`src/rtl/uart_pkg.sv`:
```
// Shared UART definitions: receiver state encoding, parity modes and the
// majority-of-3 helper used by the bit samplers.
package uart_pkg;

  typedef enum logic [2:0] {
    ST_IDLE    = 3'd0,
    ST_START   = 3'd1,
    ST_DATA    = 3'd2,
    ST_PARITY  = 3'd3,
    ST_STOP    = 3'd4,
    ST_RECOVER = 3'd5
  } rx_state_e;

  localparam logic PAR_EVEN = 1'b0;
  localparam logic PAR_ODD  = 1'b1;

  function automatic logic maj3(input logic a, input logic b, input logic c);
    return (a & b) | (a & c) | (b & c);
  endfunction

endpackage

```
`src/rtl/sync_2ff.sv`:
```
// Two-flop synchroniser for an asynchronous single-bit input; the reset value
// is chosen by the user so idle-high lines come out of reset idle.
module sync_2ff #(
  parameter logic RST_VAL = 1'b0
) (
  input  logic i_clk,
  input  logic i_reset,
  input  logic i_d,
  output logic o_q
);

  logic meta_q;

  always_ff @(posedge i_clk) begin
    if (i_reset) begin
      meta_q <= RST_VAL;
      o_q    <= RST_VAL;
    end else begin
      meta_q <= i_d;
      o_q    <= meta_q;
    end
  end

endmodule

```
`src/rtl/uart_rx_frame.sv`:
```
// Oversampled UART receiver: one frame per character with majority-vote bit
// sampling, parity/framing error flags and break detection.
module uart_rx_frame
  import uart_pkg::*;
#(
  parameter int NB_DATA    = 8,
  parameter int NB_STOP    = 1,
  parameter int OVERSAMPLE = 16,
  parameter int PARITY_EN  = 0,
  parameter int PARITY_ODD = 0
) (
  input  logic               i_clk,
  input  logic               i_reset,
  input  logic               i_s_tick,
  input  logic               i_rx,
  output logic [NB_DATA-1:0] o_dout,
  output logic               o_rx_done_tick,
  output logic               o_parity_err,
  output logic               o_frame_err,
  output logic               o_break
);

  localparam int CW = $clog2(OVERSAMPLE);
  localparam int BW = $clog2(NB_DATA + 1);

  localparam logic [CW-1:0] CNT_MID   = CW'(OVERSAMPLE / 2 - 1);
  localparam logic [CW-1:0] CNT_S0    = CW'(OVERSAMPLE - 3);
  localparam logic [CW-1:0] CNT_LAST  = CW'(OVERSAMPLE - 1);
  localparam logic [BW-1:0] DATA_LAST = BW'(NB_DATA - 1);
  localparam logic [BW-1:0] STOP_LAST = BW'(NB_STOP - 1);
  localparam logic          PAR_MODE  = (PARITY_ODD != 0) ? PAR_ODD : PAR_EVEN;

  logic               rx_s;
  rx_state_e          state_q;
  logic [CW-1:0]      cnt_q;
  logic [BW-1:0]      bit_q;
  logic [NB_DATA-1:0] data_q;
  logic [1:0]         vote_q;
  logic               par_q;
  logic               perr_q;
  logic               ferr_q;

  logic bit_v;
  logic ferr_d;

  sync_2ff #(.RST_VAL(1'b1)) u_sync (
    .i_clk   (i_clk),
    .i_reset (i_reset),
    .i_d     (i_rx),
    .o_q     (rx_s)
  );

  // Third vote is the live sample on the tick that closes the bit.
  assign bit_v  = maj3(vote_q[1], vote_q[0], rx_s);
  assign ferr_d = ferr_q | ~bit_v;

  always_ff @(posedge i_clk) begin
    if (i_reset) begin
      state_q        <= ST_IDLE;
      cnt_q          <= '0;
      bit_q          <= '0;
      data_q         <= '0;
      vote_q         <= '0;
      par_q          <= 1'b0;
      perr_q         <= 1'b0;
      ferr_q         <= 1'b0;
      o_dout         <= '0;
      o_rx_done_tick <= 1'b0;
      o_parity_err   <= 1'b0;
      o_frame_err    <= 1'b0;
      o_break        <= 1'b0;
    end else begin
      o_rx_done_tick <= 1'b0;
      case (state_q)
        ST_IDLE: begin
          if (!rx_s) begin
            state_q <= ST_START;
            cnt_q   <= '0;
          end
        end
        ST_START: begin
          if (i_s_tick) begin
            if (cnt_q == CNT_MID) begin
              cnt_q <= '0;
              if (rx_s) begin
                state_q <= ST_IDLE;
              end else begin
                state_q <= ST_DATA;
                bit_q   <= '0;
                par_q   <= 1'b0;
                perr_q  <= 1'b0;
                ferr_q  <= 1'b0;
              end
            end else begin
              cnt_q <= cnt_q + 1'b1;
            end
          end
        end
        ST_DATA, ST_PARITY, ST_STOP: begin
          if (i_s_tick) begin
            if (cnt_q >= CNT_S0 && cnt_q != CNT_LAST)
              vote_q <= {vote_q[0], rx_s};
            if (cnt_q != CNT_LAST) begin
              cnt_q <= cnt_q + 1'b1;
            end else begin
              cnt_q <= '0;
              if (state_q == ST_DATA) begin
                data_q <= {bit_v, data_q[NB_DATA-1:1]};
                if (bit_q == DATA_LAST) begin
                  bit_q   <= '0;
                  state_q <= (PARITY_EN != 0) ? ST_PARITY : ST_STOP;
                end else begin
                  bit_q <= bit_q + 1'b1;
                end
              end else if (state_q == ST_PARITY) begin
                par_q   <= bit_v;
                perr_q  <= ((^data_q) ^ bit_v) != PAR_MODE;
                state_q <= ST_STOP;
              end else if (bit_q == STOP_LAST) begin
                o_dout         <= data_q;
                o_parity_err   <= perr_q;
                o_frame_err    <= ferr_d;
                o_break        <= ferr_d && (data_q == '0) && ((PARITY_EN == 0) || !par_q);
                o_rx_done_tick <= 1'b1;
                state_q        <= bit_v ? ST_IDLE : ST_RECOVER;
              end else begin
                bit_q  <= bit_q + 1'b1;
                ferr_q <= ferr_d;
              end
            end
          end
        end
        ST_RECOVER: begin
          if (rx_s) state_q <= ST_IDLE;
        end
        default: state_q <= ST_IDLE;
      endcase
    end
  end

endmodule

```
`config.mk`:
```
export PLATFORM = asap7
export DESIGN_NAME = uart_rx_frame
export DESIGN_NICKNAME = d
export VERILOG_FILES = /design/src/rtl/uart_pkg.sv /design/src/rtl/sync_2ff.sv /design/src/rtl/uart_rx_frame.sv
export SDC_FILE = /design/constraint.sdc
export NUM_CORES = 1
export LEC_CHECK = 0
export BUFFER_PORTS_ARGS = -buffer_cell BUFx2_ASAP7_75t_R
export CAP_MARGIN = 0
export CORE_MARGIN = 1.5
export CORE_UTILIZATION = 30
export CORNER = TC
export CTS_CLUSTER_DIAMETER = 10
export DETAILED_ROUTE_END_ITERATION = 12
export HOLD_SLACK_MARGIN = 5.0
export PLACE_DENSITY_LB_ADDON = 0.25
export SYNTH_ARGS = -nofsm -noshare
export SYNTH_HDL_FRONTEND = slang
export SYNTH_SLANG_ARGS = --single-unit
```
`constraint.sdc`:
```
# times in ps, capacitances in fF
create_clock -name i_clk -period 699 [get_ports i_clk]
set_input_delay 104.85 -clock i_clk [delete_from_list [all_inputs] [get_ports i_clk]]
set_output_delay 104.85 -clock i_clk [all_outputs]
set_load 0.5 [all_outputs]
```
# After elaboration in Yosys (flattened, before gate mapping)
# Index checks and enable logic that the tools add are counted.
# classes
n_mux	43
n_eq_ne	23
n_addsub	2
n_lt_le_gt_ge	1
n_bitwise	13
reduce_logical	18
# op_table
op	count
4-bit 2-to-1 mux	13
3-bit 2-to-1 mux	11
8-bit AND reduction	3
2-bit inequality test, second input constant	10
1-bit 2-to-1 mux	13
3-bit one-hot mux with 4 select lines	1
4-bit one-hot mux with 3 select lines	1
3-bit inequality test, second input constant	3
9-bit AND reduction	1
4-bit by 1-bit adder with 4-bit output, second input constant	2
4-bit by 3-bit == test with 1-bit output, second input constant	2
8-bit zero test	1
4-bit inequality test, second input constant	2
4-bit one-hot mux with 2 select lines	1
4-bit AND reduction	2
8-bit parity	1
3-bit by 2-bit == test with 1-bit output, second input constant	2
3-bit == test, second input constant	2
1-bit inverter	6
6-bit AND reduction	1
6-bit OR reduction	1
4-bit greater-or-equal comparator, second input constant	1
4-bit zero test	1
1-bit one-hot mux with 2 select lines	2
other kinds (12)	17
# totals
in_bits	4
regBits	37
out_inout_bits	12
wordCells	114

# Longest topological paths before layout
# Gate-level depths: netlist (run 1).
# logic_depth
depth_word	11
mapped_depth	7
mapped_depth_nobuf	6

# By module
# Synthesis (run 1) repeated with hierarchy kept, for this count alone.
# unflattened
cells_unflattened	233
area_unflattened_um2	29.743
# modules_own_cells
mod	area_per_inst_um2	seq_area_each_um2	instances	cells_per_inst
uart_rx_frame	28.737	10.206	1	227
sync_2ff	1.006	0.583	1	6

# Least setup slack after synthesis (run 1)
# No wires, ideal clock.
# synth_path
kind	register to register
from	register state_q[0]
to	register bit_q[2]
path_stages_with_launch	7
setup_slack_ps	427.5
period_less_slack_ps	271.5
n_path_buf	0
setup_time_ps	20.6
arrival_ps	250.9
required_time_ps	678.4
path_cell_list	DFFHQNx1 -> AND2x4 -> AND2x6 -> AOI211x1 -> OR4x1 -> OR4x1 -> AOI21x1
# synth_via
elab_chain_cells	5
elab_cells_between_ends	18
classes_between	eq/ne: 11; mux: 4; reduce/logical: 3
# synth_rtl
element	line	source
from (decl)	uart_rx_frame.sv:34	rx_state_e state_q;
from (signal assigned)	uart_rx_frame.sv:111	state_q <= (PARITY_EN != 0) ? ST_PARITY : ST_STOP;
from (signal assigned)	uart_rx_frame.sv:125	state_q <= bit_v ? ST_IDLE : ST_RECOVER;
3-bit by 2-bit == test with 1-bit output	uart_rx_frame.sv:74, uart_rx_frame.sv:107	
4-bit 2-to-1 mux	uart_rx_frame.sv:107	if (state_q == ST_DATA) begin
4-bit 2-to-1 mux	uart_rx_frame.sv:103	if (cnt_q != CNT_LAST) begin
4-bit 2-to-1 mux	uart_rx_frame.sv:100	if (i_s_tick) begin
4-bit one-hot mux with 2 select lines	uart_rx_frame.sv:74	case (state_q)
to (signal assigned)	uart_rx_frame.sv:113	bit_q <= bit_q + 1'b1;
to (signal assigned)	uart_rx_frame.sv:127	bit_q <= bit_q + 1'b1;
to (decl)	uart_rx_frame.sv:36	logic [BW-1:0] bit_q;
# Several ways; a longest one is shown, not always the timed one. The select of a mux whose other input is x is not followed.
# A chain may end at the register's enable or synchronous reset.

# Worst setup path in the final report (run 1)
# layout_path
from	register state_q[2]
to	register o_frame_err
# layout_via
elab_chain_cells	3
elab_cells_between_ends	7
classes_between	eq/ne: 3; bitwise: 2; reduce/logical: 2
# layout_rtl
element	line	source
3-bit by 2-bit == test with 1-bit output (tied with other cells)	uart_rx_frame.sv:74, uart_rx_frame.sv:107	
3-bit OR reduction / 1-bit inverter (equally long branches)	-	
6-bit AND reduction (no line) (*)	-	
to (signal assigned)	uart_rx_frame.sv:122	o_frame_err <= ferr_d;
to (decl)	uart_rx_frame.sv:19	output logic o_frame_err,
# Mark *: on every way between the ends. The rest lies on a longest branch, timed or not.

==> summary.md, run 1 <==
| Metric | Value |
|---|---|
| Outcome | finished, final reports clean |
| Synth-to-Final Area Change | 8.42% |
| Violation count after the first detailed-routing iteration | 78 |
| Overall fraction of global-route tracks in use | 0.0388 |
| Synth warn | 1 |
| Total clock buffers created by CTS | 5 |
| Mapped Avg Cell Area | roughly 0.13 µm² |
| CP max FO | 20 |
| Clock insertion delay at the later pin of the skew report | roughly 56 ps |
| Reg2Reg Depth | 5 |
| Peak VDD IR | 1240 µV |
| Psw | between 40 and 50 µW |
| CTS tree | built |
| Power share of the sequential group | 0.498 |
| Final setup fails | 0 |
| # hold bufs at CTS | 0 |
| Total power divided by cell area | 4420 mW/mm² |
| Total routed wirelength | roughly 510 µm |
| Min-Delay Path Class | reg2reg |
| Setup repair after global routing missed its margin | false |
| Worst min-delay path endpoint | u_sync.o_q |
| Share of the clock period used by the worst path after layout | 0.517 |
| Final Max Tran Viols | 0 |
| Count of final hold-check violations | 0 |
| Kind of capture point of the worst setup path | register |
| Critical Path, Cell by Cell | INVx1 -> AND2x6 -> AND4x1 -> OR2x2 -> OA211x2 |
| Net switching fraction of the power | 0.347 |
| Relative contribution of combinational cells to total power | 0.261 |
| Setup fix buffers added after clock tree synthesis | 0 |
| Top library cells by usage in the layout, fill and taps aside | DFFHQNx1_ASAP7_75t_R, INVx1_ASAP7_75t_R, NAND2x1_ASAP7_75t_R, OA211x2_ASAP7_75t_R, BUFx2_ASAP7_75t_R |
| Pre-antenna DRT Iters | 4 |
| Share of layout cells above drive strength 1 | 0.343 |
| Cell area after synthesis | 29.3 µm² |
| Part of the Yosys area used for sequential elements | 0.369 |
| Remaining number of nets flagged by the antenna check after routing | 0 |
| Worst EP required | 744 ps |
| Number of placement rows | 36 |
| Fmax | ~2800 MHz |
| Critical register-to-register path startpoint | state_q[2] |
| Kind of cell adding the most delay to the critical path | simple AND/OR/NAND/NOR gates |
| Count of input and output buffers | 15 |
| HPWL after detailed placement | about 380 µm |
| Clock transition at path regs | ~40 ps |
| Initial Util | 0.306 |
| Total number of nets in the final design | about 240 |
| Dpl ws | 342 ps |
| Min setup slack post-route | 338 ps |
| Fraction of power consumed by the clock network | 0.241 |
| Post-Synthesis Cells | between 200 and 250 |
| Internal Dissipation | 91.5 µW |
| Fin Clk Skew | about 5.2 ps |
| Start-to-end type of the worst setup path | reg2reg |
| Count of inserted antenna diode cells | 0 |
| Number of ports placed on the die boundary | 16 |
| Die width | 12.9 µm |
| Post-cts resize count | 0 |
| Worst path arrival time | 406 ps |
| Static Leakage | a little over 0.03 µW |
| Number of buffers and inverters on the critical path | 1 |
| Detailed-route DRC error count | 0 |
| Total number of vias | between 1,500 and 2,000 |
| Worst-Margin Slew | around 180 ps |
| Hold path startpoint | u_sync.meta_q |
| Die Footprint | approximately 170 µm² |
| Post-Synthesis Net Count | between 200 and 250 |
| First-pass GRT wire length | around 840 µm |
| Multi-input combinational cell area | 15.6 µm² |
| Die Height | 12.9 µm |
| Global-route congestion overflow total | 0 |
| Level count of the clock H-tree | 2 |
| Number of stages on the worst hold path | 1 |
| Leading cell type in the layout, fill and taps excluded | DFFHQNx1_ASAP7_75t_R |
| Total Negative Setup Slacks | 0 ps |
| Final Instance Count excl. Fillers | between 300 and 400 |
| Number of inserted filler cells in the final layout | 455 |
| Std-Cell Core Area | 95.5 µm² |
| Type of element launching the critical path | register |
| Number of distinct library cell variants in the gate-level netlist after synthesis | 33 |
| Post-layout min period | between 300 and 400 ps |
| Register cell area after layout | 10.8 µm² |
| Number of placed instances with taps included | around 300 |
| Global placer's final weighted congestion | 0.553 |
| Number of maximum-capacitance constraint violations | 0 |
| Number of sinks driven by the clock tree | 37 |
| Library cell used as clock root buffer | BUFx2_ASAP7_75t_R |
| Register bit count reported by yosys | 37 |
| Post-route worst hold slack | around 44 ps |
| Vias per Instance | approximately 6.3 |
| Maximum count of clock buffers along a single path | 2 |
| CP peak stage delay | a little under 100 ps |
| Worst max-slew margin expressed relative to the limit | 0.436 |
| Reg-to-Reg End | o_frame_err |
| Maximum number of pins on one net before global-route repair | 32 |
| Wirelength per Cell | 1.63 µm |
| Slowest cell on crit path | DFFHQNx1_ASAP7_75t_R |
| Register-to-Register Setup Slack | roughly 340 ps |
| Power consumption | about 140 µW |
| Vias in the first global route | 1,758 |
power by group through the flow:
stage          clock, µW  combinational (µW)  sequential [µW]
4_1_cts             34.6                36.4             69.8
3_5_place_dp           0                36.2             72.8
5_1_grt             36.4                38.3             70.2
3_3_place_gp           0                36.4             72.9
2_1_floorplan          0                36.2             70.6
6_report            33.8                36.6             69.8
state kept, by name (all words and copies together) (netlist names):
register / flops
bit_q: 4
cnt_q: 4
data_q: 8
ferr_q: 1
o_break: 1
o_dout: 8
o_frame_err: 1
o_parity_err: 1
o_rx_done_tick: 1
perr_q: 1
state_q: 3
u_sync.meta_q: 1
u_sync.o_q: 1
vote_q: 2
synthesized netlist by cell type, drive strengths merged:
cell type	count	area (µm²)
OAI21	1	0.117
AND3	7	0.612
NOR3	3	0.481
DFFHQN	37	10.8
OR4	4	0.408
AND4	10	1.05
OR5	1	0.117
AO21	11	0.962
AOI21	6	0.700
AO32	1	0.117
BUF	12	1.36
NAND2	29	2.54
OR3	8	0.700
AO221	1	0.160
MAJ	1	0.131
OA211	25	2.92
OR2	4	0.350
INV	33	1.49
OA21	10	1.02
NOR2	3	0.262
AOI211	3	0.525
AND5	3	0.350
XNOR2	9	1.46
AND2	6	0.671
layer usage:
| metal | global-route usage | wire [µm] | vias to the layer above |
|---|---|---|---|
| M7 | 0 | 0 | - |
| M6 | 0 | 0 | 0 |
| M5 | 0.00965 | 9 | 0 |
| M4 | 0.0137 | 34 | 14 |
| M3 | 0.0710 | 230 | 83 |
| M2 | 0.0946 | 231 | 1051 |
| M1 | - | - | 805 |
worst max-delay path by stage:
| stage | cells past startpoint | slack [ps] | startpoint | endpoint |
|---|---|---|---|---|
| floorplan | 6 | 428 | state_q[0] | bit_q[2] |
| global placement | 5 | 346 | state_q[2] | o_frame_err |
| detailed placement | 5 | 342 | state_q[2] | o_frame_err |
| CTS | 5 | 342 | state_q[2] | o_frame_err |
| global route | 5 | 325 | state_q[2] | o_frame_err |
| finish | 5 | 338 | state_q[2] | o_frame_err |
through the flow:
| step | cell area [µm²] | utilization |
|---|---|---|
| floorplan | 29.3 | - |
| CTS | 31.7 | 0.332 |
| finish | 31.7 | 0.332 |
| detailed placement | 31.1 | 0.326 |
| global route | 31.7 | 0.332 |
| global placement | 31.1 | 0.326 |
cells by family (layout without fill, tap and decap cells):
logic type               count (synthesis)  after routing  synth area share
adder cells (fa/ha/maj)                  1              1           0.00448
AND/OR/NAND/NOR                         78             78             0.257
flip-flops                              37             37             0.369
XOR/XNOR                                 9              9            0.0498
AO/OA/AOI/OAI                           58             58             0.223
buffers and inverters                   45             56            0.0971
area by class of cell:
class | count | share of cell area
clock buffers | 5 | 0.0115
well taps | 72 | 0.0661
inverters | 33 | 0.0469
repair buffers | 15 | 0.0345
clock inverters | 3 | 0.00827
flip-flops and latches | 37 | 0.340
multi-input cells | 146 | 0.493
(Power assumes the default switching activity.)
==> inputs of run 2 (changes only) <==
Clock period 699 ps to 300 ps, I/O delays scaled along.
==> run 2 against run 1 <==
Net effect: utilization increased by 1.8 points; sequential power rose by 120%; sequential share of layout area decreased by 1.7 points; combinational power rose to 2.7 times the previous value; via count increased by 2.1%; clock-buffer cell count is 2 higher; sequential cell count is the same; register-to-register slack worse by 320 ps.
==> summary.md, run 2 (synthesized netlist as in run 1, its figures left out) <==
| Metric | Value |
|---|---|
| Post-layout min period | roughly 280 ps |
| Detailed-route DRC error count | 0 |
| Library cell used as clock root buffer | BUFx2_ASAP7_75t_R |
| Total number of nets in the final design | 256 |
| CP peak stage delay | roughly 75 ps |
| Critical Path, Cell by Cell | BUFx3 -> AND3x1 -> AO21x1 -> OR4x1 -> OR4x1 -> AOI21x1 |
| Regs by FF count | data_q: 8 flops, o_dout: 8 flops |
| Initial Util | 0.306 |
| CTS tree | built |
| Wirelength per Cell | between 1.5 and 2 µm |
| Number of maximum-capacitance constraint violations | 0 |
| Start-to-end type of the worst setup path | reg2reg |
| Type of element launching the critical path | register |
| Worst max-slew margin expressed relative to the limit | 0.731 |
| Level count of the clock H-tree | 2 |
| Worst EP required | ~340 ps |
| Leading cell type in the layout, fill and taps excluded | DFFHQNx1_ASAP7_75t_R |
| Critical register-to-register path startpoint | state_q[1] |
| Count of final hold-check violations | 0 |
| Die width | between 10 and 15 µm |
| Kind of capture point of the worst setup path | register |
| Reg2Reg Depth | 6 |
| Violation count after the first detailed-routing iteration | 35 |
| Overall fraction of global-route tracks in use | 0.0397 |
| HPWL after detailed placement | 386 µm |
| Kind of cell adding the most delay to the critical path | simple AND/OR/NAND/NOR gates |
| Worst Setup EP | bit_q[2] |
| Peak VDD IR | between 2000 and 3000 µV |
| Total Negative Setup Slacks | 0 ps |
| Global-route congestion overflow total | 0 |
| Number of sinks driven by the clock tree | 37 |
| Total routed wirelength | 513 µm |
| Synth-to-Final Area Change | 14.2% |
| Number of placement rows | 36 |
| Vias per Instance | around 6.1 |
| Clock insertion delay at the later pin of the skew report | approximately 55 ps |
| CP max FO | 4 |
| Vias in the first global route | ~1,800 |
| Top library cells by usage in the layout, fill and taps aside | DFFHQNx1_ASAP7_75t_R, INVx1_ASAP7_75t_R, NAND2x1_ASAP7_75t_R, OA211x2_ASAP7_75t_R, BUFx2_ASAP7_75t_R |
| Static Leakage | around 0.034 µW |
| Clock transition at path regs | 39 ps |
| Slowest cell on crit path | DFFHQNx1_ASAP7_75t_R |
| Remaining number of nets flagged by the antenna check after routing | 0 |
| Min-Delay Path Class | in2reg |
| Dpl ws | about 23 ps |
| Maximum count of clock buffers along a single path | 2 |
| Share of layout cells above drive strength 1 | 0.379 |
| Share of the clock period used by the worst path after layout | 0.930 |
| Count of inserted antenna diode cells | 0 |
| First-pass GRT wire length | between 800 and 900 µm |
| Critical Path Source | state_q[1] |
| Worst path arrival time | 323 ps |
| Global placer's final weighted congestion | 0.531 |
| Maximum number of pins on one net before global-route repair | 21 |
| Levels on crit path | 6 |
| Outcome | finished, final reports clean |
| Worst-Margin Slew | between 80 and 90 ps |
| Total clock buffers created by CTS | 5 |
| Total power divided by cell area | around 11,000 mW/mm² |
| Setup repair after global routing missed its margin | false |
| Setup fix buffers added after clock tree synthesis | 0 |
| Final setup fails | 0 |
| Register-to-Register Setup Slack | roughly 21 ps |
| Total number of vias | 1,994 |
| Fin Clk Skew | ~4.7 ps |
| Number of stages on the worst hold path | 2 |
| Fmax | 3580 MHz |
| Number of buffers and inverters on the critical path | 1 |
| Std-Cell Core Area | 95.5 µm² |
| Count of input and output buffers | 15 |
| Number of ports placed on the die boundary | 16 |
| Cell repeated most along the worst path | OR4x1_ASAP7_75t_R |
| Post-route worst hold slack | roughly 11 ps |
| Reg-to-Reg End | bit_q[2] |
| Final core area utilization | 0.350 |
| Die Height | roughly 13 µm |
| Pre-antenna DRT Iters | 2 |
| Die Footprint | 166 µm² |
| Min setup slack post-route | between 20 and 25 ps |
| Final Max Tran Viols | 0 |
==> run 2: cell count changes in the layout (fill, tap and decap cells not counted), sizes merged <==
cell / delta
BUF: +16
INV: -2
==> run 2: repair_timing <==
| action | CTS | global route |
|---|---|---|
| gates resized for setup | 0 | 0 |
| endpoints found under the setup margin | 0 | 0 |
| hold buffers | 1 | 0 |
| hold endpoints to repair | 1 | 0 |
==> run 2: how the worst min path moves through the flow <==
stage                        startpoint         end  slack [ps]
after CTS                       i_reset    bit_q[1]          11
final                           i_reset    bit_q[0]          11
after detailed placement  u_sync.meta_q  u_sync.o_q          46
after global routing            i_reset    bit_q[1]          11
after floorplan           u_sync.meta_q  u_sync.o_q          46
after global placement    u_sync.meta_q  u_sync.o_q          46
==> run 2: power breakdown <==
group	switching (µW)	leakage (µW)	internal (µW)
clock	56.2	0.00152	66.3
sequential	4.33	0.00810	152
combinational	53.1	0.0243	45.7
total	114	0.0339	264
==> run 2: metrics by stage <==
| stage | cell area (µm²) | total power, µW | std cells |
|---|---|---|---|
| 2_1_floorplan | 29.3 | 249 | 228 |
| 3_3_place_gp | 32.3 | 262 | 316 |
| 3_5_place_dp | 32.3 | 261 | 316 |
| 4_1_cts | 33.4 | 378 | 325 |
| 5_1_grt | 33.4 | 389 | 325 |
| 6_report | 33.4 | 378 | 325 |
==> run 2: metal layers <==
metal / share of wire / global-route usage / routed length (µm) / up-vias
M3: 0.45 / 0.0729 / 230 / 70
M2: 0.47 / 0.0965 / 241 / 1077
M7: 0 / 0 / 0 / -
M4: 0.060 / 0.0135 / 31 / 14
M5: 0.018 / 0.0109 / 9 / 0
M6: 0 / 0 / 0 / 0
M1: - / - / - / 833
==> run 2: cell type report <==
type / instances / area [µm²]
Fill cell: 452 / 62.1
Multi-Input combinational cell: 146 / 15.6
Clock buffer: 7 / 1.01
Clock inverter: 1 / 0.117
Tap cell: 72 / 2.10
Sequential cell: 37 / 10.8
Inverter: 33 / 1.49
Timing Repair Buffer: 29 / 2.30
==> inputs of run 3 (changes only) <==
Settings changed: ABC_AREA set to 1, CORE_UTILIZATION 30 to 40.
==> run 3 against run 2 <==
Net effect: first-iteration DRC count up 77%; non-clock buffer count up 1; wire length down 4.7%; critical path type unchanged; largest power group is now combinational logic.
==> summary.md, run 3 <==
| Metric | Value |
|---|---|
| Kind of capture point of the worst setup path | register |
| Synth warn | 1 |
| Number of sinks driven by the clock tree | 37 |
| CTS tree | built |
| Die Footprint | about 140 µm² |
| Number of placement rows | 32 |
| Post-layout min period | around 290 ps |
| Regs by FF count | data_q: 8 flops, o_dout: 8 flops |
| Final core area utilization | 0.465 |
| Critical Path, Cell by Cell | INVx2 -> NAND2x2 -> BUFx3 -> NOR2x1 -> AND5x2 -> OAI21x1 -> AOI21x1 |
| Global-route congestion overflow total | 0 |
| Post-Synthesis Net Count | 249 |
| Count of inserted antenna diode cells | 0 |
| Prevailing post-synth register cell | DFFHQNx1_ASAP7_75t_R |
| Post-synthesis cell type with the largest combined area | DFFHQNx1_ASAP7_75t_R |
| Std-Cell Core Area | 76.0 µm² |
| CP peak stage delay | ~76 ps |
| Maximum count of clock buffers along a single path | 2 |
| Share of the clock period used by the worst path after layout | 0.970 |
| Part of the Yosys area used for sequential elements | 0.344 |
| Total Negative Setup Slacks | 0 ps |
| Level count of the clock H-tree | 2 |
| Total clock buffers created by CTS | 5 |
| Total number of vias | 1,970 |
| Global placer's final weighted congestion | 0.537 |
| Proportion of netlist area held by the largest area contributor | 0.344 |
| Pre-antenna DRT Iters | 4 |
| Fraction of registers with async set/reset | 0 |
| First-pass GRT wire length | 823 µm |
| Violation count after the first detailed-routing iteration | 62 |
| Cell types with the highest counts after synthesis | DFFHQNx1_ASAP7_75t_R, INVx1_ASAP7_75t_R, AOI21x1_ASAP7_75t_R, NAND2x1_ASAP7_75t_R, OA21x2_ASAP7_75t_R |
| Total number of nets in the final design | roughly 280 |
| Top library cells by usage in the layout, fill and taps aside | DFFHQNx1_ASAP7_75t_R, INVx1_ASAP7_75t_R, NAND2x1_ASAP7_75t_R, AOI21x1_ASAP7_75t_R, BUFx2_ASAP7_75t_R |
| Worst EP required | 338 ps |
| Number of maximum-capacitance constraint violations | 0 |
| Final Instance Count excl. Fillers | 339 |
| Total routed wirelength | just under 500 µm |
| Die Height | around 12 µm |
| Count of input and output buffers | 15 |
| Clock insertion delay at the later pin of the skew report | 52 ps |
| Post-Synthesis Cells | 245 |
| HPWL after detailed placement | approximately 370 µm |
| Start-to-end type of the worst setup path | reg2reg |
| Synth-to-Final Area Change | 12.7% |
| Type of element launching the critical path | register |
| Worst max-slew margin expressed relative to the limit | 0.709 |
| Wirelength per Cell | about 1.4 µm |
| Number of placed instances with taps included | 324 |
| Number of distinct library cell variants in the gate-level netlist after synthesis | 32 |
| Total power divided by cell area | between 10,000 and 15,000 mW/mm² |
| Min-Delay Path Class | in2reg |
| Detailed-route DRC error count | 0 |
| Vias per Instance | 5.81 |
| Final Max Tran Viols | 0 |
| Worst-Margin Slew | around 93 ps |
| Share of layout cells above drive strength 1 | 0.349 |
| Post-route worst hold slack | around 26 ps |
| Worst path arrival time | between 300 and 400 ps |
| Number of inserted filler cells in the final layout | 391 |
| Area contributors post-synth | DFFHQNx1_ASAP7_75t_R, AOI21x1_ASAP7_75t_R, OAI21x1_ASAP7_75t_R |
| Leading cell type in the layout, fill and taps excluded | DFFHQNx1_ASAP7_75t_R |
| Cell area after synthesis | 31.4 µm² |
| CP max FO | 16 |
| Slowest cell on crit path | AND5x2_ASAP7_75t_R |
| Vias in the first global route | 1,877 |
| Initial Util | 0.412 |
| Min setup slack post-route | approximately 9.0 ps |
| Peak VDD IR | between 3000 and 4000 µV |
| Maximum number of pins on one net before global-route repair | 28 |
| Count of final hold-check violations | 0 |
| Library cell used as clock root buffer | BUFx2_ASAP7_75t_R |
| Dpl ws | between 10 and 15 ps |
| Register bit count reported by yosys | 37 |
| Final setup fails | 0 |
| Remaining number of nets flagged by the antenna check after routing | 0 |
| Register-to-Register Setup Slack | 9 ps |
| Overall fraction of global-route tracks in use | 0.0454 |
| Outcome | finished, final reports clean |
| Clock transition at path regs | 35 ps |
| Die width | roughly 12 µm |
| Fin Clk Skew | between 4 and 5 ps |
| Number of ports placed on the die boundary | 16 |
| Fmax | approximately 3400 MHz |
| Mapped Avg Cell Area | about 0.13 µm² |
| Static Leakage | about 0.033 µW |
[run 3: cell types whose count changed after synthesis, sizes merged, moves of 4 or more]
cell   previous run  this run
OA211            25         3
OAI21             1        19
AOI21             6        21
NOR2              3        18
OA21             10        20
AND4             10         1
INV              33        40
NAND2            29        23
NAND3             0         6
XOR2              0         6
BUF              12         7
XNOR2             9         4
AND2              6        10
[run 3: area by class of cell]
class | count | area [µm²] | area share
flip-flops and latches | 37 | 10.8 | 0.305
multi-input cells | 161 | 17.8 | 0.504
repair buffers | 30 | 2.39 | 0.0677
inverters | 40 | 1.84 | 0.0520
clock buffers | 6 | 0.569 | 0.0161
well taps | 64 | 1.87 | 0.0528
clock inverters | 1 | 0.0729 | 0.00206
[run 3: final timing paths]
check / from / to / cells after the start
worst min register to register: u_sync.meta_q / u_sync.o_q / 1
worst max register to register: state_q[1] / data_q[1] / 7
worst max-delay path: state_q[1] / data_q[1] / 7
worst min-delay path: i_rx / u_sync.meta_q / 3
[run 3: worst max-delay path: cells and delay by family (launching register included)]
kind | cells | cell delay [ps]
AO/OA/AOI/OAI | 2 | 37
buffers and inverters | 2 | 48
flip-flops | 1 | 70
AND/OR/NAND/NOR | 3 | 114
[run 3: metrics by stage]
step | instance area, µm² | total power, µW
6_report | 35.3 | 458
3_5_place_dp | 34.0 | 381
4_1_cts | 34.6 | 458
5_1_grt | 35.3 | 476
2_1_floorplan | 31.4 | 377
3_3_place_gp | 34.0 | 380
[run 3: repair_timing]
item,in CTS,in global routing
resized for setup,0,1
endpoints found under the setup margin,0,20
hold buffers,0,1
setup buffers,0,7
endpoints found under the hold margin,0,1
[run 3: cells by family (layout without fill, tap and decap cells)]
kind of cell               after synthesis  after routing  synth area share
AOI/OAI and AO/OA                       74             74             0.258
xor gates and xnor gates                10             10            0.0511
adders and majority gates                1              1           0.00418
buffers and inverters                   47             77            0.0879
DFF                                     37             37             0.344
and+or+nand+nor                         76             76             0.255
[run 3: power by group]
group          internal, µW  leakage (µW)  switching, µW  total [µW]
logic                  76.8        0.0241            128         204
registers               162       0.00813           10.3         172
clock network          32.4      0.000725           48.8        81.2
total                   271        0.0329            187         458
[run 3: routing by layer]
metal / vias up / wire length, µm / GRT usage / share of wire
M5: 0 / 12 / 0.0155 / 0.025
M3: 39 / 221 / 0.0856 / 0.45
M2: 1065 / 235 / 0.108 / 0.48
M7: - / 0 / 0 / 0
M4: 11 / 19 / 0.0127 / 0.039
M6: 0 / 0 / 0 / 0
M1: 855 / - / - / -
